**src/rtl/muldiv_unit.sv**
```systemverilog
// muldiv_unit: iterative RV32M/RV64M multiply/divide unit for the EX stage.
// It accepts one operation per valid/ready handshake and runs one radix-2 step
// per clock. Results come back with a one-cycle done_o pulse and a tag.
//
// Ports:
//   clk_i, rst_i      clock (rising edge), asynchronous active-high reset
//   valid_i, ready_o  request handshake; accepted when valid_i & ready_o & !flush_i
//   funct3_i          0 MUL, 1 MULH, 2 MULHSU, 3 MULHU, 4 DIV, 5 DIVU, 6 REM, 7 REMU
//   op_a_i, op_b_i    rs1 / rs2 operands
//   tag_i, tag_o      pass-through tag (destination register)
//   flush_i           abort the in-flight operation
//   busy_o            high while iterating (drives pipeline stall)
//   done_o            one-cycle result-valid pulse
//   result_o          result, held until the next done_o
module muldiv_unit #(
  parameter int XLEN  = 32,
  parameter int TAG_W = 5
) (
  input  logic             clk_i,
  input  logic             rst_i,
  input  logic             valid_i,
  output logic             ready_o,
  input  logic [2:0]       funct3_i,
  input  logic [XLEN-1:0]  op_a_i,
  input  logic [XLEN-1:0]  op_b_i,
  input  logic [TAG_W-1:0] tag_i,
  input  logic             flush_i,
  output logic             busy_o,
  output logic             done_o,
  output logic [XLEN-1:0]  result_o,
  output logic [TAG_W-1:0] tag_o
);

  localparam int CNT_W = $clog2(XLEN);

  typedef enum logic [1:0] {IDLE, CALC, DONE} state_t;

  state_t              state;
  logic [CNT_W-1:0]    count;
  logic [2:0]          op_r;
  logic                neg_r;
  logic [2*XLEN-1:0]   acc;
  logic [XLEN-1:0]     operand_r;
  logic [TAG_W-1:0]    tag_r;

  logic                accept;
  logic                is_div_in, sign_a_in, sign_b_in, neg_in;
  logic                div_zero, div_ovf;
  logic [XLEN-1:0]     mag_a, mag_b, fast_res;

  logic [XLEN:0]       mul_sum, div_shifted, div_diff;
  logic                q_bit;
  logic [XLEN-1:0]     rem_next;
  logic [2*XLEN-1:0]   step_next;
  logic [XLEN-1:0]     hi_neg, div_sel, final_res;

  assign ready_o = (state == IDLE) || (state == DONE);
  assign busy_o  = (state == CALC);
  assign done_o  = (state == DONE);
  assign accept  = valid_i & ready_o & ~flush_i;

  // Request decode: signed operands are turned into magnitudes up front so the
  // iteration is purely unsigned; the result sign is applied on the last step.
  // MULHSU treats only operand A as signed. REM results follow the dividend.
  always_comb begin
    is_div_in = funct3_i[2];
    sign_a_in = op_a_i[XLEN-1] &
                ((funct3_i == 3'd1) | (funct3_i == 3'd2) | (funct3_i == 3'd4) | (funct3_i == 3'd6));
    sign_b_in = op_b_i[XLEN-1] &
                ((funct3_i == 3'd1) | (funct3_i == 3'd4) | (funct3_i == 3'd6));
    mag_a     = sign_a_in ? -op_a_i : op_a_i;
    mag_b     = sign_b_in ? -op_b_i : op_b_i;
    neg_in    = (funct3_i[2] & funct3_i[1]) ? sign_a_in : (sign_a_in ^ sign_b_in);
    div_zero  = is_div_in & (op_b_i == '0);
    div_ovf   = is_div_in & ~funct3_i[0] &
                (op_a_i == {1'b1, {(XLEN-1){1'b0}}}) & (op_b_i == '1);
    // Corner cases resolved without iterating.
    if (div_zero)
      fast_res = funct3_i[1] ? op_a_i : '1;
    else
      fast_res = funct3_i[1] ? '0 : op_a_i;
  end

  // One iteration step. Multiply: acc = {partial high, remaining multiplier},
  // add the multiplicand when the multiplier LSB is set and shift right.
  // Divide: acc = {partial remainder, dividend/quotient}, restoring subtract.
  always_comb begin
    mul_sum     = {1'b0, acc[2*XLEN-1:XLEN]} + (acc[0] ? {1'b0, operand_r} : '0);
    div_shifted = {acc[2*XLEN-1:XLEN], acc[XLEN-1]};
    div_diff    = div_shifted - {1'b0, operand_r};
    q_bit       = ~div_diff[XLEN];
    rem_next    = q_bit ? div_diff[XLEN-1:0] : div_shifted[XLEN-1:0];
    if (op_r[2])
      step_next = {rem_next, acc[XLEN-2:0], q_bit};
    else
      step_next = {mul_sum, acc[XLEN-1:1]};
  end

  // Sign correction of the final step. Negating a 2*XLEN product only needs
  // the high half: ~hi plus a carry when the low half is zero.
  always_comb begin
    hi_neg  = ~step_next[2*XLEN-1:XLEN] + {{(XLEN-1){1'b0}}, (step_next[XLEN-1:0] == '0)};
    div_sel = op_r[1] ? step_next[2*XLEN-1:XLEN] : step_next[XLEN-1:0];
    if (op_r[2])
      final_res = neg_r ? -div_sel : div_sel;
    else if (op_r[1:0] == 2'd0)
      final_res = step_next[XLEN-1:0];
    else
      final_res = neg_r ? hi_neg : step_next[2*XLEN-1:XLEN];
  end

  // Control FSM and datapath registers. A request may be taken in IDLE or in
  // the DONE cycle; flush aborts CALC without touching result_o/tag_o.
  always_ff @(posedge clk_i or posedge rst_i) begin
    if (rst_i) begin
      state     <= IDLE;
      count     <= '0;
      op_r      <= '0;
      neg_r     <= 1'b0;
      acc       <= '0;
      operand_r <= '0;
      tag_r     <= '0;
      result_o  <= '0;
      tag_o     <= '0;
    end else begin
      case (state)
        IDLE, DONE: begin
          if (accept) begin
            op_r  <= funct3_i;
            neg_r <= neg_in;
            tag_r <= tag_i;
            if (div_zero || div_ovf) begin
              result_o <= fast_res;
              tag_o    <= tag_i;
              state    <= DONE;
            end else begin
              acc       <= is_div_in ? {{XLEN{1'b0}}, mag_a} : {{XLEN{1'b0}}, mag_b};
              operand_r <= is_div_in ? mag_b : mag_a;
              count     <= CNT_W'(XLEN - 1);
              state     <= CALC;
            end
          end else begin
            state <= IDLE;
          end
        end
        CALC: begin
          if (flush_i) begin
            count <= '0;
            state <= IDLE;
          end else begin
            acc <= step_next;
            if (count == '0) begin
              result_o <= final_res;
              tag_o    <= tag_r;
              state    <= DONE;
            end else begin
              count <= count - 1'b1;
            end
          end
        end
        default: state <= IDLE;
      endcase
    end
  end

endmodule

```
**config.mk**
```make
export PLATFORM = ihp-sg13g2
export DESIGN_NAME = muldiv_unit
export DESIGN_NICKNAME = d
export VERILOG_FILES = /design/src/rtl/muldiv_unit.sv
export SDC_FILE = /design/constraint.sdc
export NUM_CORES = 1
export LEC_CHECK = 0
export BUFFER_PORTS_ARGS = -buffer_cell sg13g2_buf_2
export CAP_MARGIN = 20
export CORE_MARGIN = 20
export CORE_UTILIZATION = 35
export CTS_CLUSTER_SIZE = 7
export DETAILED_ROUTE_END_ITERATION = 7
export MAX_ROUTING_LAYER = Metal4
export PLACE_DENSITY = 0.47
export SYNTH_ARGS = -nofsm -noshare
export SYNTH_HDL_FRONTEND = slang
export SYNTH_SLANG_ARGS = --single-unit
export TNS_END_PERCENT = 10
```
**constraint.sdc**
```tcl
create_clock -name clk_i -period 9.5 [get_ports clk_i]
set_clock_uncertainty 0.15 [all_clocks]
set_input_delay 1.9 -clock clk_i [delete_from_list [all_inputs] [get_ports clk_i]]
set_output_delay 1.9 -clock clk_i [all_outputs]
set_load 0.005 [all_outputs]
```
==> results.sh, run 1 <==
export IMPL_outcome="finished, violations left"
export IMPL_violations="fanout limit"
export IMPL_coreArea_um2=97600
export IMPL_die_w_um=355
export IMPL_num_io_pins=116
export IMPL_hold_class="reg -> reg"
export IMPL_antenna_found_initial=0
export IMPL_syn_area_per_cell_um2=11.9
export IMPL_final_setup_viol_count=0
export IMPL_synth_most_common_cell="o21ai_1"
export IMPL_fmax_ghz=0.174
export IMPL_portBuffers=115
export IMPL_nNetsFinal=3052
export IMPL_fanout_violations=1
export IMPL_ant_nets=0
export IMPL_required_ns=9.51
export IMPL_synth_cells=2924
export IMPL_wl_um=96800
export IMPL_cts_tree="done"
export IMPL_track_usage_pct=13.5
export IMPL_finalCritPeriodShare_pct=60.6
export IMPL_ir_drop_mv=5.69
export IMPL_dp_cells=2925
export IMPL_cellPowerDensity_nw_per_um2=130
export IMPL_syn_nets=3000
export IMPL_design_area_um2=36500
export IMPL_arrival_ns=5.77
export IMPL_drc=0
export IMPL_hold_ws_ns=0.131
export IMPL_initial_utilization_pct=35.7
export IMPL_grt_max_degree=17
export IMPL_start_kind="primary input"
export IMPL_numCtsBuffers=49
export IMPL_clkTransAtPathRegs_ns=0.02
export IMPL_crit_type="in -> reg"
export IMPL_grt_pass1_wl_um=145000
export IMPL_ys_flop_type="dfrbpq_1"
export IMPL_cap_viol_max_count=0
export IMPL_path_max_fanout=8
export IMPL_area_delta_synth_final_pct=4.85
export IMPL_ys_warn_count=1
export IMPL_hold_viol_final=0
export IMPL_synth_top_area_share_pct=21.0
export IMPL_rsz0062_at_grt="false"
export IMPL_hp_start="result_o[8]$_DFFE_PP0P_"
export IMPL_final_cells=2985
export IMPL_grt_pass1_vias=20300
export IMPL_insertion_delay_ns=0.30
export IMPL_post_drt_wl_per_cell_um=32.4
export IMPL_cts_hold_buffers=0
export IMPL_die_y_um=355
export IMPL_cts_buffer_depth=3
export IMPL_yosys_area_top_type="dfrbpq_1"
export IMPL_vias=20400
export IMPL_grt_overflow_total=0
export IMPL_fp_dieArea_um2=126000
export IMPL_firstDrtPassIters=5
export IMPL_drt_iter0_drc=1169
export IMPL_finalMaxSlewViolations=0
export IMPL_syn_area_um2=34800
export IMPL_min_period_ns=5.76
export IMPL_gp_congestion=0.669
export IMPL_num_rows=82
export IMPL_power_leakage_nw=3960
export IMPL_via_per_inst=6.84
export IMPL_crit_path_end_kind="flip-flop"
export IMPL_slew_headroom_pct=72.3
export IMPL_clock_sinks=149
export IMPL_antennaDiodeCount=0
export IMPL_synth_area_leaders="dfrbpq_1, o21ai_1, a21oi_1"
export IMPL_ctsRootBufferMaster="buf_16"
export IMPL_synth_cell_type_count=40
export IMPL_dpl_instance_area_um2=34200
export IMPL_cp_startpoint="op_b_i[0]"
export IMPL_post_cts_resized=0
export IMPL_num_tap_cells=0
export IMPL_ys_seq_area_share_pct=21.0
export IMPL_timing_rr_start="acc[31]$_DFFE_PP0P_"
export IMPL_postLayoutCoreUtil_pct=37.4
export IMPL_tns_ns=0
export IMPL_synthTopCellsByCount="o21ai_1, nand2_1, a21oi_1, nor2_1, buf_1"
export IMPL_drive_gt1_share_pct=6.40
export IMPL_synth_seq_cells=149
export IMPL_tightestPinTransition_ns=0.696
export IMPL_postCtsSetupBuffers=0
export IMPL_htree_levels=5
export IMPL_dp_hpwl_um=81300
## power by group
part           internal (mW)  total [mW]  switching [mW]
clock network          0.750        1.04           0.285
registers               1.14        1.31           0.163
logic                  0.885        2.38            1.50
total                   2.78        4.73            1.94
## sequential cells by signal, indices dropped and copies added, names as in the netlist
register / cells
operand_r: 32
result_o: 32
op_r: 3
state: 2
count: 5
neg_r: 1
acc: 64
tag_o: 5
tag_r: 5
## layout by cell type, fill, tap and decap left out, drive strengths merged, types with 70 or more instances in the layout
cell type	instances
buf	439
o21ai	330
nand2	320
a21oi	283
nor2	266
dfrbpq	149
mux2	127
xnor2	123
inv	110
nand3	99
nor3	92
nand2b	76
xor2	70
## final cells by class
class / count / area, µm²
Fill cell: 6518 / 61100
Multi-Input combinational cell: 2287 / 23300
Sequential cell: 149 / 7300
Clock inverter: 11 / 59.9
Clock buffer: 49 / 2220
Timing Repair Buffer: 390 / 3040
Inverter: 99 / 546
## worst max-delay path, cell delays in order
cell,delay [ns]
buf_2,0.09
nor4_1,0.23
and4_1,0.29
nand4_1,0.19
nor2_2,0.15
nand4_1,0.21
or4_1,0.25
nor3_2,0.10
nand2b_1,0.11
nor3_1,0.18
nand3_1,0.20
nor4_1,0.18
and2_1,0.20
a21oi_1,0.11
nand2_1,0.09
buf_1,0.27
buf_1,0.23
buf_1,0.17
buf_1,0.16
buf_1,0.15
buf_1,0.17
nand2_1,0.08
o21ai_1,0.05
## cells by family after synthesis
family | count (synthesis) | synth area share (%)
simple gates | 1194 | 30.4
compound gates | 772 | 21.9
mux | 128 | 6.73
xor+xnor | 193 | 8.05
buf+inv | 488 | 12.0
flops | 149 | 21.0
## stage by stage
| step | power [mW] | setup WS, ns |
|---|---|---|
| 4_1_cts | 4.73 | 3.80 |
| 3_3_place_gp | 3.66 | 3.54 |
| 3_5_place_dp | 3.67 | 3.47 |
| 6_report | 4.73 | 3.74 |
| 5_1_grt | 5.05 | 3.34 |
| 2_1_floorplan | 3.12 | 4.50 |
## metal layers
layer | track usage, % | routed length, µm
Metal5 | - | 0
Metal4 | 0.259 | 2850
Metal3 | 16.9 | 46600
Metal2 | 22.5 | 47400
## worst paths after layout
check	slack, ns	endpoint	cells past startpoint
setup / recovery	3.74	operand_r[6]$_DFFE_PP0P_	23
hold / removal	0.13	result_o[8]$_DFFE_PP0P_	2
setup reg to reg	4.02	result_o[27]$_DFFE_PP0P_	20
hold reg to reg	0.13	result_o[8]$_DFFE_PP0P_	2
max in group asynchronous	5.91	operand_r[12]$_DFFE_PP0P_	7
min in group asynchronous	1.85	result_o[6]$_DFFE_PP0P_	2
No activity file was read; power rests on OpenSTA's default activity.
==> run 2: changes to the inputs <==
Clock period 9.5 ns to 5.98 ns, I/O delays scaled along.
==> run 2 against run 1 <==
  * The flow still finishes with violations (fanout limit)
  * Die area stayed put
  * Setup slack worse by 2.7 ns
  * Largest cell class unchanged
  * Core utilization rose by 0.14 points
  * Cell count increased by 0.60%
  * Highest routed layer unchanged
  * Flip-flop and latch count is the same
  * Global-route usage rose by 0.49 points
==> results.sh, run 2 (synthesized netlist as in run 1, its figures left out) <==
export IMPL_hold_viol_final=0
export IMPL_num_io_pins=116
export IMPL_power_leakage_nw=3940
export IMPL_r2r_end="result_o[30]$_DFFE_PP0P_"
export IMPL_grt_util_metal3_pct=17.9
export IMPL_tns_ns=0
export IMPL_initial_utilization_pct=35.7
export IMPL_postCtsSetupBuffers=0
export IMPL_gp_congestion=0.670
export IMPL_cts_buffer_depth=3
export IMPL_crit_path_end_kind="flip-flop"
export IMPL_switching_share_pct=41.5
export IMPL_top_register="acc"
export IMPL_num_rows=82
export IMPL_total_power_mw=7.58
export IMPL_cts_tree="done"
export IMPL_num_tap_cells=0
export IMPL_grt_max_degree=17
export IMPL_grt_busiest_layer="Metal2"
export IMPL_drc=0
export IMPL_p_switching_mw=3.15
export IMPL_post_cts_resized=0
export IMPL_hold_depth=2
export IMPL_grt_overflow_total=0
export IMPL_cts_hold_buffers=0
export IMPL_fanout_violations=1
export IMPL_final_common_cell="o21ai_1"
export IMPL_internal_power_mw=4.43
export IMPL_portBuffers=115
export IMPL_antenna_found_initial=0
export IMPL_htree_levels=5
export IMPL_coreArea_um2=97600
export IMPL_min_to="result_o[5]$_DFFE_PP0P_"
export IMPL_fp_dieArea_um2=126000
export IMPL_required_ns=6.00
export IMPL_min_period_ns=4.95
export IMPL_combPwrFrac_pct=50.7
export IMPL_reg_largest_list="acc: 64 flops, operand_r: 32 flops, result_o: 32 flops"
export IMPL_dp_cells=2943
export IMPL_clkPwrFrac_pct=21.9
export IMPL_outcome="finished, violations left"
export IMPL_grt_pass1_wl_um=149000
export IMPL_clock_sinks=149
export IMPL_arrival_ns=4.97
export IMPL_ant_nets=0
export IMPL_insertion_delay_ns=0.31
export IMPL_fmax_ghz=0.202
export IMPL_finalMaxSlewViolations=0
export IMPL_crit_type="in -> reg"
export IMPL_violations="fanout limit"
export IMPL_tightestPinTransition_ns=0.663
export IMPL_drive_gt1_share_pct=6.43
export IMPL_wl_um=101000
export IMPL_die_y_um=355
export IMPL_rrSetupSlack_ns=1.05
export IMPL_antennaDiodeCount=0
export IMPL_seqPwrFrac_pct=27.4
export IMPL_timing_rr_start="operand_r[29]$_DFFE_PP0P_"
export IMPL_via_per_inst=6.81
export IMPL_hold_class="reg -> reg"
export IMPL_ctsRootBufferMaster="buf_16"
export IMPL_area_delta_synth_final_pct=5.23
export IMPL_firstDrtPassIters=4
export IMPL_cap_viol_max_count=0
export IMPL_final_setup_viol_count=0
export IMPL_dp_hpwl_um=83900
export IMPL_grt_pass1_vias=20700
export IMPL_nNetsFinal=3070
export IMPL_hp_start="result_o[5]$_DFFE_PP0P_"
export IMPL_clkTransAtPathRegs_ns=0.02
export IMPL_finalCritPeriodShare_pct=82.8
export IMPL_post_drt_wl_per_cell_um=33.5
export IMPL_die_w_um=355
export IMPL_final_cells=3003
export IMPL_cellPowerDensity_nw_per_um2=207
export IMPL_use_metal2_pct=22.9
export IMPL_use_metal4_pct=0.166
export IMPL_ir_drop_mv=6.70
export IMPL_slew_headroom_pct=73.6
export IMPL_final_cell_mix="o21ai_1, nand2_1, buf_1"
export IMPL_track_usage_pct=14.0
export IMPL_start_kind="primary input"
export IMPL_drt_iter0_drc=1209
export IMPL_numCtsBuffers=49
export IMPL_rsz0062_at_grt="false"
export IMPL_path_max_fanout=8
export IMPL_largest_register_ffs=64
export IMPL_reg2reg_depth=23
export IMPL_vias=20500
run 2: per-stage QoR:
step | area (µm²) | hold WS, ns | setup WS [ns] | util [%]
2_1_floorplan | 34800 | 0.120 | 1.69 | -
3_3_place_gp | 34300 | 0.123 | 0.908 | 35.2
3_5_place_dp | 34300 | 0.127 | 0.812 | 35.2
4_1_cts | 36600 | 0.133 | 1.11 | 37.5
5_1_grt | 36600 | 0.151 | 0.587 | 37.5
6_report | 36600 | 0.133 | 1.03 | 37.5
run 2: worst max-delay path by stage:
stage,from,end,slack [ns],cells after the start
floorplan,op_a_i[3],result_o[31]$_DFFE_PP0P_,1.69,27
global placement,op_b_i[0],result_o[5]$_DFFE_PP0P_,0.91,20
detailed placement,op_a_i[2],operand_r[5]$_DFFE_PP0P_,0.81,21
CTS,acc[36]$_DFFE_PP0P_,result_o[29]$_DFFE_PP0P_,1.11,21
global route,acc[36]$_DFFE_PP0P_,result_o[27]$_DFFE_PP0P_,0.59,20
finish,op_b_i[0],operand_r[5]$_DFFE_PP0P_,1.03,21
run 2: worst max-delay path, cell delays in order:
cell and delay, ns:
buf_2 0.10, nor4_1 0.26, and4_1 0.29, nand4_1 0.20
nor2_2 0.16, nand4_1 0.23, or4_1 0.27, nor3_2 0.10
nand2b_1 0.11, nor3_1 0.17, nand3_1 0.20, nor4_1 0.20
and2_1 0.18, a21oi_1 0.10, nand2_1 0.23, buf_1 0.21
buf_1 0.22, buf_1 0.20, buf_1 0.19, nand2_1 0.09
o21ai_1 0.05
run 2: power by group through the flow:
stage / sequential (mW) / combinational (mW) / clock (mW)
2_1_floorplan: 1.92 / 3.03 / 0
3_3_place_gp: 2.09 / 3.78 / 0
3_5_place_dp: 2.09 / 3.79 / 0
4_1_cts: 2.08 / 3.82 / 1.66
5_1_grt: 2.12 / 4.25 / 1.72
6_report: 2.08 / 3.84 / 1.66
run 2: area by class of cell:
class | instances | area (µm²)
fillers | 6592 | 61000
multi-input cells | 2287 | 23300
flip-flops and latches | 149 | 7300
repair buffers | 408 | 3170
clock buffers | 49 | 2220
inverters | 99 | 546
clock inverters | 11 | 59.9
run 2: routing by layer:
layer | vias up | wire, µm
Metal1 | 10200 | -
Metal3 | 498 | 49400
Metal2 | 9708 | 47900
Metal5 | - | 0
Metal4 | 0 | 3300
==> run 3: changes to the inputs <==
Settings changed: ABC_AREA set to 1, PLACE_DENSITY 0.47 to 0.48.
Clock period 5.98 ns to 4.65 ns, I/O delays scaled along.
==> run 3 against run 2 <==
  * The flow finishes with violations (fanout limit, setup timing)
  * Synthesized cell count down 16%
  * Area after synthesis down 20%
  * Largest cell class unchanged
  * Highest routed layer unchanged
  * Non-clock buffer count up 367
  * Routed wire length down 11%
  * Core utilization up 7.4 points
==> results.sh, run 3 <==
export IMPL_outcome="finished, violations left"
export IMPL_violations="fanout limit, setup timing"
export IMPL_drc=0
export IMPL_top_register="acc"
export IMPL_track_usage_pct=15.7
export IMPL_synth_top_area_share_pct=26.3
export IMPL_drt_iter0_drc=953
export IMPL_yosys_area_top_type="dfrbpq_1"
export IMPL_cellPowerDensity_nw_per_um2=254
export IMPL_cts_tree="done"
export IMPL_insertion_delay_ns=0.31
export IMPL_fp_dieArea_um2=103000
export IMPL_die_y_um=321
export IMPL_numCtsBuffers=49
export IMPL_cts_hold_buffers=0
export IMPL_gp_congestion=0.691
export IMPL_antennaDiodeCount=0
export IMPL_crit_path_end_kind="flip-flop"
export IMPL_wl_um=89700
export IMPL_finalWorstSetupSlack_ns=-0.618
export IMPL_synthTopCellsByCount="nand2_1, o21ai_1, inv_1, nor2_1, a21oi_1"
export IMPL_tightestPinTransition_ns=0.472
export IMPL_nNetsFinal=3179
export IMPL_coreArea_um2=77500
export IMPL_cp_slowest_stage_delay_ns=0.18
export IMPL_ys_warn_count=1
export IMPL_fanout_violations=1
export IMPL_synth_cells=2459
export IMPL_arrival_ns=5.31
export IMPL_slowest_stage="dfrbpq_1"
export IMPL_crit_top_cell="nand2_2"
export IMPL_area_delta_synth_final_pct=25.7
export IMPL_grt_pass1_vias=18600
export IMPL_ctsRootBufferMaster="buf_16"
export IMPL_synth_cell_type_count=36
export IMPL_clkTransAtPathRegs_ns=0.02
export IMPL_required_ns=4.69
export IMPL_grt_max_degree=17
export IMPL_cts_buffer_depth=3
export IMPL_p_switching_mw=3.37
export IMPL_grt_pass1_wl_um=133000
export IMPL_die_w_um=321
export IMPL_antenna_found_initial=0
export IMPL_rsz0062_at_grt="true"
export IMPL_path_max_fanout=6
export IMPL_firstDrtPassIters=5
export IMPL_crit_type="reg -> reg"
export IMPL_synth_xor_area_share_pct=7.23
export IMPL_synth_compound_area_share_pct=23.8
export IMPL_drive_gt1_share_pct=12.9
export IMPL_power_leakage_nw=2820
export IMPL_cap_viol_max_count=0
export IMPL_reg_largest_list="acc: 64 flops, operand_r: 32 flops, result_o: 32 flops"
export IMPL_num_tap_cells=0
export IMPL_portBuffers=115
export IMPL_slew_headroom_pct=81.2
export IMPL_finalMaxSlewViolations=0
export IMPL_clock_sinks=149
export IMPL_synth_seq_cells=149
export IMPL_synth_comb_area_leader="simple AND/OR/NAND/NOR gates"
export IMPL_num_io_pins=116
export IMPL_syn_area_um2=27700
export IMPL_initial_utilization_pct=35.8
export IMPL_hold_class="reg -> reg"
export IMPL_syn_nets=2535
export IMPL_clkPwrFrac_pct=24.0
export IMPL_post_drt_wl_per_cell_um=28.8
export IMPL_fill_cells=5065
export IMPL_postLayoutCoreUtil_pct=45.0
export IMPL_fmax_ghz=0.190
export IMPL_ant_nets=0
export IMPL_seqPwrFrac_pct=28.6
export IMPL_via_per_inst=5.89
export IMPL_ir_drop_mv=9.79
export IMPL_ys_seq_area_share_pct=26.3
export IMPL_switching_share_pct=38.0
export IMPL_start_kind="flip-flop"
export IMPL_final_cell_mix="buf_1, nand2_1, o21ai_1"
export IMPL_final_common_cell="buf_1"
export IMPL_synth_mux_area_share_pct=0.268
export IMPL_total_power_mw=8.87
export IMPL_largest_register_ffs=64
export IMPL_combPwrFrac_pct=47.4
export IMPL_min_period_ns=5.27
export IMPL_synth_most_common_cell="nand2_1"
export IMPL_vias=18300
export IMPL_internal_power_mw=5.50
export IMPL_num_rows=73
export IMPL_syn_area_per_cell_um2=11.3
export IMPL_synth_area_leaders="dfrbpq_1, o21ai_1, nand2_1"
export IMPL_hold_viol_final=0
export IMPL_dp_hpwl_um=74500
export IMPL_grt_overflow_total=0
export IMPL_final_setup_viol_count=20
export IMPL_ys_flop_type="dfrbpq_1"
export IMPL_htree_levels=5
export IMPL_finalCritPeriodShare_pct=113
export IMPL_synth_simple_area_share_pct=29.0
run 3: cell count changes after synthesis, moves of 36 or more:
cell / delta
and2_1: -49
xnor2_1: -39
buf_2: -62
buf_1: -122
nor3_1: -44
or2_1: -40
nor2_1: +36
mux2_1: -124
nand2_1: +58
inv_1: +203
nand2_2: +40
run 3: repair_timing:
| item | 4_1_cts | 5_1_grt |
|---|---|---|
| setup buffers | 67 | 31 |
| endpoints found under the setup margin | 138 | 140 |
| pin swaps | 23 | 46 |
| resized for setup | 35 | 93 |
run 3: kinds of logic (layout without fill, tap and decap cells):
logic type / count (synthesis) / after routing
compound gates: 688 / 688
xor+xnor: 138 / 138
buf+inv: 491 / 1144
flops: 149 / 149
mux: 4 / 4
simple gates: 989 / 989
run 3: stage by stage:
stage / cells / cell area, µm² / hold WS, ns / setup slack, ns / setup TNS, ns
2_1_floorplan: 2459 / 27700 / 0.118 / -0.00677 / -0.0371
3_3_place_gp: 2985 / 31500 / 0.130 / -0.775 / -69.04
3_5_place_dp: 2985 / 31500 / 0.132 / -0.778 / -71.56
4_1_cts: 3110 / 34400 / 0.140 / -0.489 / -6.48
5_1_grt: 3112 / 34900 / 0.158 / -1.03 / -21.33
6_report: 3112 / 34900 / 0.137 / -0.618 / -8.43
run 3: final timing paths:
kind / start / end / slack, ns / cells past startpoint
worst max-delay path: operand_r[1]$_DFFE_PP0P_ / result_o[27]$_DFFE_PP0P_ / -0.62 / 63
worst min-delay path: tag_o[2]$_DFFE_PP0P_ / tag_o[2]$_DFFE_PP0P_ / 0.14 / 2
worst max register to register: operand_r[1]$_DFFE_PP0P_ / result_o[27]$_DFFE_PP0P_ / -0.62 / 63
worst min register to register: tag_o[2]$_DFFE_PP0P_ / tag_o[2]$_DFFE_PP0P_ / 0.14 / 2
max in group asynchronous: rst_i / operand_r[5]$_DFFE_PP0P_ / 2.26 / 6
min in group asynchronous: rst_i / acc[60]$_DFFE_PP0P_ / 0.86 / 2
run 3: per-layer routing:
metal / up-vias / routed length (µm) / part of all wire (%) / global-route usage [%]
Metal5: - / 0 / 0 / -
Metal4: 0 / 4000 / 4.5 / 0.315
Metal1: 9390 / - / - / -
Metal3: 491 / 43500 / 48 / 19.8
Metal2: 8451 / 42200 / 47 / 25.8
run 3: worst max-delay path, delay by kind of cell, from the launching register on:
family,cells,cell delay [ns]
and+or+nand+nor,45,3.34
DFF,1,0.18
buffers and inverters,11,0.94
xor gates and xnor gates,1,0.09
AOI/OAI and AO/OA,6,0.48
run 3: area by class of cell:
| class | count | area (µm²) | share of cell area [%] |
|---|---|---|---|
| multi-input combinational | 1819 | 17000 | 48.8 |
| sequential | 149 | 7300 | 20.9 |
| inverter | 309 | 1720 | 4.94 |
| timing repair buffer | 775 | 6550 | 18.8 |
| clock buffer | 49 | 2220 | 6.38 |
| clock inverter | 11 | 59.9 | 0.172 |
run 3: power groups by stage:
stage               Sequential [mW]  Combinational, mW  Clock [mW]
floorplan                      2.47               2.59           0
global placement               2.54               4.02           0
detailed placement             2.54               4.02           0
CTS                            2.53               4.11        2.14
global route                   2.57               4.67        2.21
finish                         2.53               4.20        2.13
